[src/rtl/matcher_list_loader_pkg.sv]
// Shared definitions for the matcher list loader.
// Holds the loader FSM state encoding so other matcher blocks can decode it.
package matcher_list_loader_pkg;

  // Loader control states
  typedef enum logic [1:0] {
    IDLE = 2'd0,
    LOAD = 2'd1,
    DONE = 2'd2
  } state_t;

endpackage

[src/rtl/matcher_list_loader.sv]
// matcher_list_loader: streams a list of entries from a valid/ready source
// into a list memory. Every accepted beat is written one cycle later at
// FILTER_INDEX + entry index. Over- and under-length streams are flagged.
// Optional feature: define MATCHER_LOADER_CHECKSUM_EN to add a running XOR
// checksum output over the entries written by the current load.
module matcher_list_loader
  import matcher_list_loader_pkg::*;
#(
  parameter int LIST_WIDTH   = 10,
  parameter int DATA_WIDTH   = 64,
  parameter int FILTER_INDEX = 0
) (
  input  logic                  fclk,
  input  logic                  rstn,
  input  logic                  start,
  input  logic [LIST_WIDTH:0]   length,
  input  logic                  s_valid,
  output logic                  s_ready,
  input  logic [DATA_WIDTH-1:0] s_data,
  input  logic                  s_last,
  output logic                  wr_en,
  output logic [LIST_WIDTH:0]   wr_addr,
  output logic [DATA_WIDTH-1:0] wr_data,
  output logic                  busy,
  output logic                  done,
  output logic                  err_short,
  output logic                  err_long,
`ifdef MATCHER_LOADER_CHECKSUM_EN
  output logic [DATA_WIDTH-1:0] checksum,
`endif
  output logic [LIST_WIDTH:0]   count
);

  // Largest loadable list (2**LIST_WIDTH entries) and the address base
  localparam logic [LIST_WIDTH:0] LIST_MAX   = {1'b1, {LIST_WIDTH{1'b0}}};
  localparam logic [LIST_WIDTH:0] FILTER_OFS = FILTER_INDEX[LIST_WIDTH:0];
  localparam logic [LIST_WIDTH:0] ONE        = {{LIST_WIDTH{1'b0}}, 1'b1};

  // Requested length saturates at the list capacity
  function automatic logic [LIST_WIDTH:0] clamp_len(input logic [LIST_WIDTH:0] l);
    return (l > LIST_MAX) ? LIST_MAX : l;
  endfunction

  state_t                state, state_n;
  logic [LIST_WIDTH:0]   len_q;
  logic [LIST_WIDTH:0]   count_q;
  logic [LIST_WIDTH:0]   count_inc;
  logic                  start_ok;
  logic                  beat_ok;
  logic                  beat_final;
  logic                  beat_short;
  logic                  wr_en_p1;
  logic [LIST_WIDTH:0]   wr_addr_p1;
  logic [DATA_WIDTH-1:0] wr_data_p1;

  assign count_inc = count_q + ONE;

  // Handshake and status decode straight from the state register
  assign s_ready = (state == LOAD);
  assign busy    = (state == LOAD);
  assign done    = (state == DONE);
  assign count   = count_q;
  assign wr_en   = wr_en_p1;
  assign wr_addr = wr_addr_p1;
  assign wr_data = wr_data_p1;

  // Next-state and per-cycle event decode
  always_comb begin
    state_n    = state;
    start_ok   = 1'b0;
    beat_ok    = 1'b0;
    beat_final = 1'b0;
    beat_short = 1'b0;
    case (state)
      IDLE: begin
        if (start) begin
          start_ok = 1'b1;
          state_n  = (length == '0) ? DONE : LOAD;
        end
      end
      LOAD: begin
        if (s_valid) begin
          beat_ok = 1'b1;
          if (count_inc == len_q) begin
            beat_final = 1'b1;
            state_n    = DONE;
          end else if (s_last) begin
            beat_short = 1'b1;
            state_n    = DONE;
          end
        end
      end
      DONE:    state_n = IDLE;
      default: state_n = IDLE;
    endcase
  end

  // State register
  always_ff @(posedge fclk or negedge rstn) begin
    if (!rstn) state <= IDLE;
    else       state <= state_n;
  end

  // Load bookkeeping: length, entry count and error flags
  always_ff @(posedge fclk or negedge rstn) begin
    if (!rstn) begin
      len_q     <= '0;
      count_q   <= '0;
      err_short <= 1'b0;
      err_long  <= 1'b0;
    end else if (start_ok) begin
      len_q     <= clamp_len(length);
      count_q   <= '0;
      err_short <= 1'b0;
      err_long  <= 1'b0;
    end else if (beat_ok) begin
      count_q <= count_inc;
      if (beat_short)             err_short <= 1'b1;
      if (beat_final && !s_last)  err_long  <= 1'b1;
    end
  end

  // Stage p1: registered memory write, address/data hold between writes
  always_ff @(posedge fclk or negedge rstn) begin
    if (!rstn) begin
      wr_en_p1   <= 1'b0;
      wr_addr_p1 <= '0;
      wr_data_p1 <= '0;
    end else begin
      wr_en_p1 <= beat_ok;
      if (beat_ok) begin
        wr_addr_p1 <= FILTER_OFS + count_q;
        wr_data_p1 <= s_data;
      end
    end
  end

`ifdef MATCHER_LOADER_CHECKSUM_EN
  // Running XOR taken at accept time so it already covers the last entry when done rises
  always_ff @(posedge fclk or negedge rstn) begin
    if (!rstn)         checksum <= '0;
    else if (start_ok) checksum <= '0;
    else if (beat_ok)  checksum <= checksum ^ s_data;
  end
`endif

endmodule

[config.mk]
export PLATFORM = asap7
export DESIGN_NAME = matcher_list_loader
export DESIGN_NICKNAME = d
export VERILOG_FILES = /design/src/rtl/matcher_list_loader_pkg.sv /design/src/rtl/matcher_list_loader.sv
export SDC_FILE = /design/constraint.sdc
export NUM_CORES = 1
export LEC_CHECK = 0
export ABC_AREA = 1
export BUFFER_PORTS_ARGS = -buffer_cell BUFx3_ASAP7_75t_R
export CAP_MARGIN = 10
export CORE_UTILIZATION = 40
export CORNER = BC
export CTS_CLUSTER_DIAMETER = 10
export CTS_CLUSTER_SIZE = 30
export DETAILED_ROUTE_END_ITERATION = 8
export GPL_TIMING_DRIVEN = 0
export HOLD_SLACK_MARGIN = 10.0
export MAX_ROUTING_LAYER = M5
export PLACE_DENSITY = 0.64
export SLEW_MARGIN = 20
export SYNTH_ARGS = -nofsm -noshare
export SYNTH_HDL_FRONTEND = slang
export SYNTH_SLANG_ARGS = --single-unit
[constraint.sdc]
# times in ps, capacitances in fF
create_clock -name fclk -period 430 [get_ports fclk]
set_input_delay 21.5 -clock fclk [delete_from_list [all_inputs] [get_ports fclk]]
set_output_delay 21.5 -clock fclk [all_outputs]
set_load 0.5 [all_outputs]
-- After elaboration in Yosys (flattened, before gate mapping)
Cells that the tools add are included.
Widths: inputs -> output; s select.
- register bits after elaboration: 102
- logic and storage cells: 52
- input bits: 80
- output and inout port bits: 92
- muxes and demuxes: 26
- equality and inequality tests: 6
- $add $sub $neg: 1
- reduce and logical (&&, ||, !) cells: 10
- $lt $le $gt $ge: 1
- operators by type and width (operator ; number):
    $mux 11 ; 3
    $mux 1 ; 17
    $add 11x1->11 const B ; 1
    $eq 11x11->1 ; 1
    $gt 11x11->1 const B ; 1
    $logic_not 11->1 ; 1
    $mux 2 ; 5
    $reduce_bool 2->1 ; 3
    $ne 2x2->1 const B ; 2
    $pmux 2 s2 ; 1
    $reduce_and 2->1 ; 2
    $ne 3x2->1 const B ; 1
    $reduce_and 3->1 ; 1
    $eq 2x1->1 const B ; 1
    $eq 2x2->1 const B ; 1
    $logic_not 2->1 ; 1
    $logic_and 1x1->1 ; 1
    $logic_not 1->1 ; 1

-- Depth between registers and ports, before layout
Gate-level depths: netlist (run 1).
- depth in word-level cells: 9
- gate-level depth with buffers: 12
- depth with buffers taken out: 12

-- Worst setup path after synthesis (run 1)
OpenSTA, ideal clock, no wires.
- kind: flip-flop to flip-flop
- start: register count_q[0], in the netlist count[0]
- end: register err_short
- path slack: 197.3 ps
- stages on the path, launching flop included: 13
- library setup time: 15.2 ps
- arrival: 217.4 ps
- data required time: 414.8 ps
- clock period less this slack: 232.7 ps
- cell sequence: DFFASRHQNx1 NOR2x2 NAND2x2 NOR2x2 NAND2x2 NAND3x1 NAND2x1 INVx2 NAND2x2 NOR2x2 NAND2x2 NAND2x1 AOI21x1
- cells in the longest elaborated chain, start to end: 7
- ends and longest elaborated chain (item ; line ; source):
    start: declaration ; matcher_list_loader.sv:46 ; logic [LIST_WIDTH:0] count_q;
    start signal: assignment ; matcher_list_loader.sv:117 ; count_q <= count_inc;
    $add 11x1->11 ; matcher_list_loader.sv:56 ; assign count_inc = count_q + ONE;
    $eq 11x11->1 ; matcher_list_loader.sv:84 ; if (count_inc == len_q) begin
    $mux 1 ; matcher_list_loader.sv:84 ;
    $mux 1 ; matcher_list_loader.sv:82 ; if (s_valid) begin
    $mux 1 ; matcher_list_loader.sv:74 ; case (state)
    $reduce_bool 2->1 (no line) ; n/a ;
    $reduce_and 2->1 (no line) ; n/a ;
    end signal: assignment ; matcher_list_loader.sv:109 ; err_short <= 1'b0;
    end signal: assignment ; matcher_list_loader.sv:114 ; err_short <= 1'b0;
    end signal: assignment ; matcher_list_loader.sv:118 ; if (beat_short) err_short <= 1'b1;
    end: declaration ; matcher_list_loader.sv:26 ; output logic err_short,
Every way passes these cells.
A chain may end at the register's enable or synchronous reset.

-- Final worst setup path (run 1)
- start: register count_q[0], in the netlist count[0]
- end: register state[0]
- cells in the longest elaborated chain, start to end: 5
- ends and longest elaborated chain (item ; line ; source):
    $add 11x1->11 (*) ; matcher_list_loader.sv:56 ;
    $eq 11x11->1 (*) ; matcher_list_loader.sv:84 ;
    $mux 2 ; matcher_list_loader.sv:84 ;
    $mux 2 ; matcher_list_loader.sv:82 ;
    $pmux 2 s2 ; matcher_list_loader.sv:74 ;
    end signal: assignment ; matcher_list_loader.sv:101 ; else state <= state_n;
    end: declaration ; matcher_list_loader.sv:44 ; state_t state, state_n;
Mark *: on every way between the ends. The rest lies on a longest branch, timed or not. The select of a mux whose other input is x is not followed.

==> impl_results.md, run 1 <==
- Tcrit/Tclk final: 0.6230
- DR vias/cell: 5.968
- Slew HR: 0.6629
- Max-slew violations: 0
- Netlist cell types: 22
- Inserted Clock Buffers: 9
- Count leader, synth: INVx1
- Layout cell share with drive strength beyond 1: 0.4093
- Top FF cell, synth: DFFASRHQNx1
- Final min period: around 270 ps
- Sequential share of the synthesized area: 0.5204
- Largest net degree at the start of global routing: 40
- Top Ports: 172
- Number of fillers in the final layout: between 900 and 1000
- Routed WL per cell: around 1.8 µm
- WS Path Type: reg -> reg
- Synth Register Bits: 102
- Die area: about 240 µm²
- Detailed Route WL: between 1.5 and 2 mm
- DRT iter0 DRCs: 147
- Core area: around 180 µm²
- CP max FO: 7
- Async SR Flop Fraction: 1.000
- Max Cap Violations: 0
- DR pass1 iterations: 3
- Synth warn: 1
- Vias in the first global route: around 6400
- Final setup vio count: 0
- RSZ-0062 raised after global routing: false
- F_max: 3733 MHz
- Total GRT Usage: 0.1259
- CP Capture Type: register
- DRC viols: 0
- WL M3: 909 µm
- Height of the die: 15.63 µm
- CTS Root Cell: BUFx4
- Clock slew at reported path FFs: roughly 26 ps
- CP arrival: 305 ps
- M2 wire length: 686 µm
- CTS tree: done
- Final Skew: slightly below 5 ps
- P_leak: about 54 nW
- CTS H-tree depth: 3
- Synthesis-to-finish area growth: 49.02%
- Hpwl dp: 1.357 mm
- Cell row count: 50
- Final Wtd Congestion: 0.6187
- Die Width: 15.63 µm
- Worst Tran Pin Value: ~110 ps
- Reg2Reg Setup Slack: 162 ps
- Clock latency on the worst-skew pair: about 51 ps
- Hold WS: approximately 12 ps
- Synth area leaders: DFFASRHQNx1 52%, AO21x1 9.7%, AND3x1 8.8%
- Average cell area after synthesis: 0.1391 µm²
- First-pass GRT wire length: 3.070 mm
- Setup TNS: 0 ps
- Cells after Synth: 534
- Clock Path Buffers: 2
- CP startpoint kind: register
- VDD IR max: 3.625 mV
- Yosys top cell area share: 0.5204
- Total congestion overflow: 0
- Port buffer count: 170
- Cell area power density: ~14000 nW/µm²
- M4 WL: between 200 and 250 µm
- Cell area after synthesis: 74.30 µm²
- Antenna-violating nets left: 0
- CP Data Required Time: between 400 and 500 ps
- Vias: 6487
- Final #Nets: around 1100
- Leading area contributor after synthesis: DFFASRHQNx1
- Total power: ~1.6 mW
- Worst hold path class: in -> async
- Clk sinks: 102
- Post-CTS Resized: 0
- Final Hold Vio Count: 0
- Status: completed
- Starting density of the core: 0.4061
- Antenna Cells: 0
- Synth cell count leaders: 114 x INVx1, 102 x DFFASRHQNx1, 82 x AO21x1, 75 x AND3x1, 29 x BUFx2
[where the power goes]
part,total [mW],internal (mW),switching (mW)
Clock,0.199,0.0706,0.128
Sequential,0.571,0.509,0.0617
Combinational,0.822,0.427,0.395
[layout make-up]
type                    instances  area [µm²]  area share
plain buffers                  29       2.114     0.01909
clock buffers                  10       1.094    0.009876
clock inverters                 6      0.5249    0.004741
inverters                     119       5.278     0.04767
multi-input cells             283       28.20      0.2547
flip-flops and latches        102       38.67      0.3492
well taps                     100       2.916     0.02634
tie cells                     102       4.461     0.04029
repair buffers                336       27.47      0.2481
[cell families after synthesis]
group	after synthesis	share of synthesized area
buffers and inverters	148	0.09949
DFF	102	0.5204
and+or+nand+nor	145	0.1900
xor gates and xnor gates	6	0.01295
AOI/OAI and AO/OA	132	0.1766
other	1	0.0005887
[what timing repair did]
| item | 4_1_cts | 5_1_grt |
|---|---|---|
| hold buffers | 164 | 0 |
| setup buffers | 0 | 0 |
| hold endpoints to repair | 109 | 0 |
[state kept, by name, summed over array words and instances, names as in the netlist]
signal,count
wr_data,64
len_q,11
err_short,1
err_long,1
wr_en,1
count,11
state,2
wr_addr,11
[layer usage]
| metal | share of wire | global-route usage | vias up |
|---|---|---|---|
| M1 | - | - | 2501 |
| M2 | 0.36 | 0.2113 | 3451 |
| M3 | 0.48 | 0.1914 | 426 |
| M4 | 0.11 | 0.03687 | 109 |
| M5 | 0.053 | 0.03549 | 0 |
| M6 | 0 | - | 0 |
| M7 | 0 | - | - |
[layout by cell type (no fill, tap or decap)]
| cell | n |
|---|---|
| DFFASRHQNx1 | 102 |
| AO22x1 | 6 |
| BUFx3 | 170 |
| BUFx8 | 1 |
| NOR2x2 | 4 |
| NAND2x2 | 6 |
| OR4x1 | 3 |
| INVx1 | 114 |
| INVx2 | 5 |
| INVx3 | 3 |
| INVx5 | 3 |
| BUFx2 | 193 |
| XNOR2x2 | 1 |
| XOR2x2 | 5 |
| AO32x1 | 10 |
| NOR3x1 | 2 |
| NAND3x1 | 9 |
| TIEHIx1 | 102 |
| AO21x1 | 82 |
| AOI22x1 | 1 |
| BUFx16f | 2 |
| OAI21x1 | 16 |
| AND3x1 | 75 |
| AND2x2 | 2 |
| NOR2x1 | 28 |
| NAND2x1 | 16 |
| BUFx4 | 9 |
| AOI21x1 | 17 |
[through the flow]
step	utilization	cells	worst slack, ps	instance area, µm²
2_1_floorplan	-	635	197.3	78.72
3_3_place_gp	0.5274	905	180.2	96.51
3_5_place_dp	0.5309	907	178.9	97.15
4_1_cts	0.6051	1087	163.8	110.7
5_1_grt	0.6051	1087	153.1	110.7
6_report	0.6051	1087	162.1	110.7
[worst max-delay path, cell delays in order (launching register included)]
cell         delay [ps]
DFFASRHQNx1          61
NOR2x2               25
NAND2x2              27
NOR2x2               19
INVx1                13
NAND2x1              14
XOR2x2               24
NOR2x1                9
NAND3x1              10
OAI21x1              12
NAND2x1              12
OAI21x1              10
BUFx2                14
[final timing paths]
path | startpoint | endpoint | cells past startpoint
worst max-delay path | count[0] | state[0] | 12
worst min-delay path | rstn | wr_addr[10] | 5
worst max register to register | count[0] | state[0] | 12
worst min register to register | err_long | err_long | 1
max in group asynchronous | rstn | wr_data[6] | 5
min in group fclk | length[10] | len_q[2] | 5
No activity file was read; power rests on OpenSTA's default activity.
==> run 2, diff against run 1 <==
==> constraint.sdc (replaced) <==
# times in ps, capacitances in fF
create_clock -name fclk -period 260 [get_ports fclk]
set_input_delay 13 -clock fclk [delete_from_list [all_inputs] [get_ports fclk]]
set_output_delay 13 -clock fclk [all_outputs]
set_load 0.5 [all_outputs]
==> run 2 against run 1 <==
  * Cell count grew 7.4%
  * Power grew 71%
  * Clock-buffer cell count is the same
  * Largest cell class unchanged
  * Clock power grew 66%
  * Routed wire length grew 4.6%
  * Die area is the same
  * First-iteration DRC count grew 22%
  * Maximum frequency grew 9.9%
  * Setup slack lost 150 ps
  * Critical endpoint is now err_short
==> impl_results.md, run 2 (synthesized netlist as in run 1, its figures left out) <==
- CTS H-tree depth: 3 (unchanged)
- Total congestion overflow: 0 (unchanged)
- CP startpoint kind: register
- DR vias/cell: 5.884 (-1.4%)
- Vias in the first global route: 6469 (+0.53%)
- Max-slew violations: 0 (unchanged)
- Final instance area: 116.8 µm² (+5.5%)
- Cell row count: 50 (unchanged)
- Psw: 991.3 µW (+70%)
- Max reg flops: 64 (unchanged)
- Worst R2R Start: count[4]
- Cell area power density: 23220 nW/µm² (+62%)
- Final min period: 243.8 ps (-24.13 ps)
- DRT iter0 DRCs: 179 (+22%)
- Reg2Reg Setup Slack: 16 ps (-146 ps)
- Worst Setup EP: err_short
- Starting density of the core: 0.4061 (unchanged)
- Hold WS: 11.55 ps (-0.8101 ps)
- M4 WL: 224 µm (+4.2%)
- Clk sinks: 102 (unchanged)
- Register area: 38.67 µm² (unchanged)
- Final setup vio count: 0 (unchanged)
- CTS Root Cell: BUFx4
- Reg2reg end: err_short
- Routed WL per cell: 1.715 µm (-2.6%)
- Logic pwr share: 0.530 (+0.013)
- Clock Path Buffers: 2 (unchanged)
- Reg power frac: 0.348 (-0.011)
- CTS tree: done
- Clock power frac: 0.122 (-0.003)
- DR pass1 iterations: 4 (+1)
- Area taken by multi-input logic gates: 28.33 µm² (+0.47%)
- Number of fillers in the final layout: 943 (-3.4%)
- Setup TNS: 0 ps (unchanged)
- Status: completed
- Most common cell after layout, fill and taps aside: BUFx2
- WL M3: 989 µm (+8.8%)
- Placed cell areas: 97.15 µm² (unchanged)
- CP Capture Type: register
- Final Hold Vio Count: 0 (unchanged)
- Synthesis-to-finish area growth: 57.20%
- Die area: 244.2 µm² (unchanged)
- Final #Nets: 1142 (+7.5%)
- Total GRT Usage: 0.1263 (+0.0004004)
- Vias: 6867 (+5.9%)
- Detailed Route WL: 2.001 mm (+4.6%)
- Port buffer count: 170 (unchanged)
- Inserted Clock Buffers: 9 (unchanged)
- M2 wire length: 689 µm (+0.44%)
- Slew HR: 0.6511 (-0.01180)
- Max Cap Violations: 0 (unchanged)
- Core area: 183.0 µm² (unchanged)
- Height of the die: 15.63 µm (unchanged)
- DP Cell Count: 907 (unchanged)
- Final Wtd Congestion: 0.6187 (unchanged)
- WS Path Type: reg -> reg
- Tcrit/Tclk final: 0.9376 (+0.3146)
- Finished Layout Cells: 1167 (+7.4%)
- Hpwl dp: 1.357 mm (unchanged)
- CP max FO: 4 (-3)
- Largest net degree at the start of global routing: 40 (unchanged)
- Final Skew: 6.565 ps (+1.625 ps)
- First-pass GRT wire length: 3.075 mm (+0.16%)
- RSZ-0062 raised after global routing: false
- Die Width: 15.63 µm (unchanged)
- Antenna Cells: 0 (unchanged)
- DRC viols: 0 (unchanged)
- Sw frac: 0.3655 (-0.002012)
- Worst Tran Pin Value: 111.7 ps (+3.775 ps)
- Layout cell share with drive strength beyond 1: 0.4545 (+0.04522)
- Internal power: 1.721 mW (+71%)
- P_leak: 59.33 nW (+9.2%)
- Commonest non-fill, non-tap cells in the layout: 269 x BUFx2, 173 x BUFx3, 114 x INVx1, 102 x DFFASRHQNx1, 102 x TIEHIx1
- CP startpoint: count[4]
- Top Ports: 172 (unchanged)
- Clock latency on the worst-skew pair: 53 ps (about the same)
- VDD IR max: 6.170 mV (+70%)
- Path depth of the worst reg2reg path: 12 (unchanged)
- CP Data Required Time: 296 ps (-171 ps)
- CP arrival: 280 ps (-25 ps)
- Worst hold path class: in -> reg
- Clock slew at reported path FFs: 23 ps (-3 ps)
- F_max: 4102 MHz (+9.9%)
- Antenna-violating nets left: 0 (unchanged)
- Utilization after layout: 0.6383 (+0.03323)
[run 2: power by group through the flow]
stage               logic, mW  registers, mW  clock network, mW
finish                   1.44          0.944              0.330
CTS                      1.40          0.945              0.334
floorplan               0.815          0.949                  0
global route             1.51          0.954              0.348
detailed placement       1.28          0.962                  0
global placement         1.27          0.960                  0
[run 2: cell type report]
| class | count | area share |
|---|---|---|
| tie | 102 | 0.03820 |
| buffer | 29 | 0.01810 |
| clock inverter | 6 | 0.004494 |
| sequential | 102 | 0.3310 |
| multi-input combinational | 283 | 0.2425 |
| clock buffer | 10 | 0.009362 |
| inverter | 119 | 0.04519 |
| tap | 100 | 0.02497 |
| timing repair buffer | 416 | 0.2861 |
[run 2: critical path, stage by stage, from the launching register on]
cell	delay [ps]
DFFASRHQNx1	56
NOR2x1	28
NAND2x2	24
NOR2x2	15
INVx1	13
NAND2x1	14
INVx2	8
AOI22x1	8
NAND2x1	17
NOR2x2	13
NAND2x2	12
NAND2x1	9
AOI21x1	9
[run 2: worst min-delay path by stage]
stage / slack [ps] / from / cells after the start / to
finish: 12 / length[10] / 6 / state[1]
global route: 11 / length[4] / 5 / len_q[4]
CTS: -19 / s_data[60] / 3 / wr_data[60]
detailed placement: 24 / rstn / 1 / wr_addr[8]
global placement: 28 / length[7] / 2 / len_q[7]
floorplan: -4 / rstn / 0 / count[0]
[run 2: what timing repair did]
item / 4_1_cts / 5_1_grt
setup buffers: 0 / 4
hold buffers: 185 / 55
hold endpoints to repair: 164 / 24
setup endpoints to repair: 0 / 3
resized for setup: 0 / 1
[run 2: stage by stage]
step / setup slack, ps / power (mW)
after global routing: 5.867 / 2.811
after CTS: 4.235 / 2.678
after floorplan: 27.34 / 1.764
after global placement: 10.24 / 2.228
final: 16.22 / 2.713
after detailed placement: 8.937 / 2.241
[run 2: routing by layer]
| layer | GRT usage | up-vias | share of wire |
|---|---|---|---|
| M1 | - | 2660 | - |
| M2 | 0.2061 | 3629 | 0.34 |
| M3 | 0.1958 | 465 | 0.49 |
| M4 | 0.03848 | 113 | 0.11 |
| M5 | 0.03549 | 0 | 0.048 |
| M6 | - | 0 | 0 |
| M7 | - | - | 0 |
==> run 3, diff against run 2 <==
--- a/config.mk
+++ b/config.mk
@@ -8,15 +8,15 @@
 export ABC_AREA = 1
 export BUFFER_PORTS_ARGS = -buffer_cell BUFx3_ASAP7_75t_R
 export CAP_MARGIN = 10
-export CORE_UTILIZATION = 40
+export CORE_UTILIZATION = 53
 export CORNER = BC
 export CTS_CLUSTER_DIAMETER = 10
 export CTS_CLUSTER_SIZE = 30
 export DETAILED_ROUTE_END_ITERATION = 8
 export GPL_TIMING_DRIVEN = 0
 export HOLD_SLACK_MARGIN = 10.0
-export MAX_ROUTING_LAYER = M5
-export PLACE_DENSITY = 0.64
+export PLACE_DENSITY = 0.81
+export SETUP_SLACK_MARGIN = 30.0
 export SLEW_MARGIN = 20
 export SYNTH_ARGS = -nofsm -noshare
 export SYNTH_HDL_FRONTEND = slang
==> run 3 against run 2 <==
  * Combinational power up 3%
  * Clock skew fell by 3.0 ps
  * Power grew 4.7%
  * Sequential power increased by 0.6%
==> impl_results.md, run 3 (synthesized netlist as in run 1, its figures left out) <==
- CP Capture Type: register
- M4 WL: 307 µm (+37%)
- F_max: 4331 MHz (+5.6%)
- M2 wire length: 644 µm (-6.5%)
- DR vias/cell: 6.372 (+8.3%)
- Max-slew violations: 0 (unchanged)
- Reg2Reg Setup Slack: 29 ps (+13 ps)
- Port buffer count: 170 (unchanged)
- Worst slack, placed: 12.29 ps (+3.353 ps)
- CP Data Required Time: 295 ps (about the same)
- Routed WL per cell: 1.951 µm (+14%)
- Antenna-violating nets left: 0 (unchanged)
- WS Path Type: reg -> reg
- CTS H-tree depth: 3 (unchanged)
- Core area: 136.7 µm² (-25%)
- Hpwl dp: 1.306 mm (-3.7%)
- Cell row count: 43 (-14%)
- CTS Root Cell: BUFx4
- Top Ports: 172 (unchanged)
- Die area: 191.5 µm² (-22%)
- Final #Nets: 1154 (+1.1%)
- Worst Tran Pin Value: 106.7 ps (-4.926 ps)
- Commonest non-fill, non-tap cells in the layout: 269 x BUFx2, 184 x BUFx3, 114 x INVx1, 102 x DFFASRHQNx1, 102 x TIEHIx1
- First-pass GRT wire length: 3.300 mm (+7.3%)
- Slew HR: 0.6665 (+0.01539)
- Final Skew: 3.606 ps (-2.959 ps)
- Slowest CP cell: DFFASRHQNx1
- Family with the most delay on the worst path: simple AND/OR/NAND/NOR gates
- Peak per-stage delay on the critical path: 56 ps (about the same)
- DR pass1 iterations: 6 (+2)
- CP cell instances: NOR2x2 > NAND2x2 > NOR2x2 > NAND2x2 > BUFx6f > OAI21x1 > AOI21x1 > NOR2x1 > NOR2x2 > NAND2x2 > AOI21x1 > OAI21x1
- Setup TNS: 0 ps (unchanged)
- CP arrival: 266 ps (-13 ps)
- Max reg flops: 64 (unchanged)
- Status: completed
- Clk sinks: 102 (unchanged)
- Inserted Clock Buffers: 9 (unchanged)
- Final Wtd Congestion: 0.5603 (-9.4%)
- Largest net degree at the start of global routing: 42 (+5.0%)
- Starting density of the core: 0.5436 (+0.1376)
- DRC viols: 0 (unchanged)
- Cell area power density: 24040 nW/µm² (+3.5%)
- Total congestion overflow: 0 (unchanged)
- Final Hold Vio Count: 0 (unchanged)
- Final setup vio count: 0 (unchanged)
- Antenna Cells: 0 (unchanged)
- Vias in the first global route: 6761 (+4.5%)
- DRT iter0 DRCs: 98 (-45%)
- Clock slew at reported path FFs: 20 ps (-3 ps)
- Die Width: 13.84 µm (-11%)
- Height of the die: 13.84 µm (-11%)
- VDD IR max: 10.93 mV (+77%)
- CP max FO: 4 (unchanged)
- Worst hold path class: in -> reg
- Most common cell after layout, fill and taps aside: BUFx2
- CTS tree: done
- Layout cell share with drive strength beyond 1: 0.4625 (+0.007920)
- Bufs and invs on worst path: 1 (-1)
- Synthesis-to-finish area growth: 59.03%
- Max Cap Violations: 0 (unchanged)
- Total GRT Usage: 0.1334 (+0.007144)
- Vias: 7423 (+8.1%)
- CP startpoint kind: register
- Clock latency on the worst-skew pair: 50 ps (-3 ps)
- Tcrit/Tclk final: 0.8880 (-0.04964)
- WL M3: 1.188 mm (+20%)
- Detailed Route WL: 2.273 mm (+14%)
- P_leak: 61.61 nW (+3.8%)
- Final worst setup slack: 29.13 ps (+12.91 ps)
- RSZ-0062 raised after global routing: true
- Clock Path Buffers: 2 (unchanged)
- Final min period: 230.9 ps (-12.91 ps)
run 3: cell count changes in the layout (fill, tap and decap cells not counted), sizes merged:
cell / delta
BUF: +17
INV: -5
run 3: what timing repair did:
| item | 4_1_cts | 5_1_grt |
|---|---|---|
| setup buffers | 8 | 7 |
| hold endpoints to repair | 140 | 25 |
| resized for setup | 2 | 2 |
| hold buffers | 184 | 57 |
| endpoints found under the setup margin | 4 | 4 |
| gates cloned | 0 | 0 |
| pin swaps | 3 | 16 |
run 3: worst paths after layout:
| path | start | end | depth (start not counted) |
|---|---|---|---|
| hold / removal | length[10] | state[1] | 6 |
| setup reg to reg | count[5] | state[0] | 12 |
| setup / recovery | count[5] | state[0] | 12 |
| max in group asynchronous | rstn | wr_data[21] | 7 |
| min in group asynchronous | rstn | wr_data[40] | 5 |
| hold reg to reg | err_long | err_long | 1 |
run 3: cell type report:
type	instances	area, µm²
buffer	29	2.129
timing repair buffer	428	34.51
tap	86	2.508
tie	102	4.461
multi-input combinational	283	28.45
sequential	102	38.67
clock buffer	15	2.085
inverter	119	5.278
fill	513	18.52
clock inverter	1	0.07290
run 3: power breakdown:
part / internal, mW / switching [mW] / total [mW]
combinational: 0.773 / 0.717 / 1.49
clock: 0.206 / 0.195 / 0.401
sequential: 0.842 / 0.108 / 0.950
total: 1.82 / 1.02 / 2.84
run 3: worst min-delay path, stage by stage:
cell and delay (ps):
BUFx2 10, BUFx3 11, BUFx2 17, OAI21x1 8, NAND2x1 8, NOR2x1 8
run 3: metrics by stage:
| step | std cells | util | cell area, µm² | total power [mW] | hold WS (ps) |
|---|---|---|---|---|---|
| floorplan | 635 | - | 78.72 | 1.764 | -3.904 |
| global placement | 891 | 0.7031 | 96.10 | 2.214 | 26.82 |
| detailed placement | 893 | 0.7078 | 96.74 | 2.235 | 20.61 |
| CTS | 1101 | 0.8287 | 113.3 | 2.743 | -17.49 |
| global route | 1165 | 0.8645 | 118.2 | 2.913 | 12.40 |
| finish | 1165 | 0.8645 | 118.2 | 2.841 | 12.57 |
run 3: layer usage:
layer / track usage / share of wire
M5: 0.05162 / 0.059
M3: 0.2884 / 0.52
M6: 0 / 0
M2: 0.2605 / 0.28
M4: 0.05257 / 0.14
M7: 0 / 0
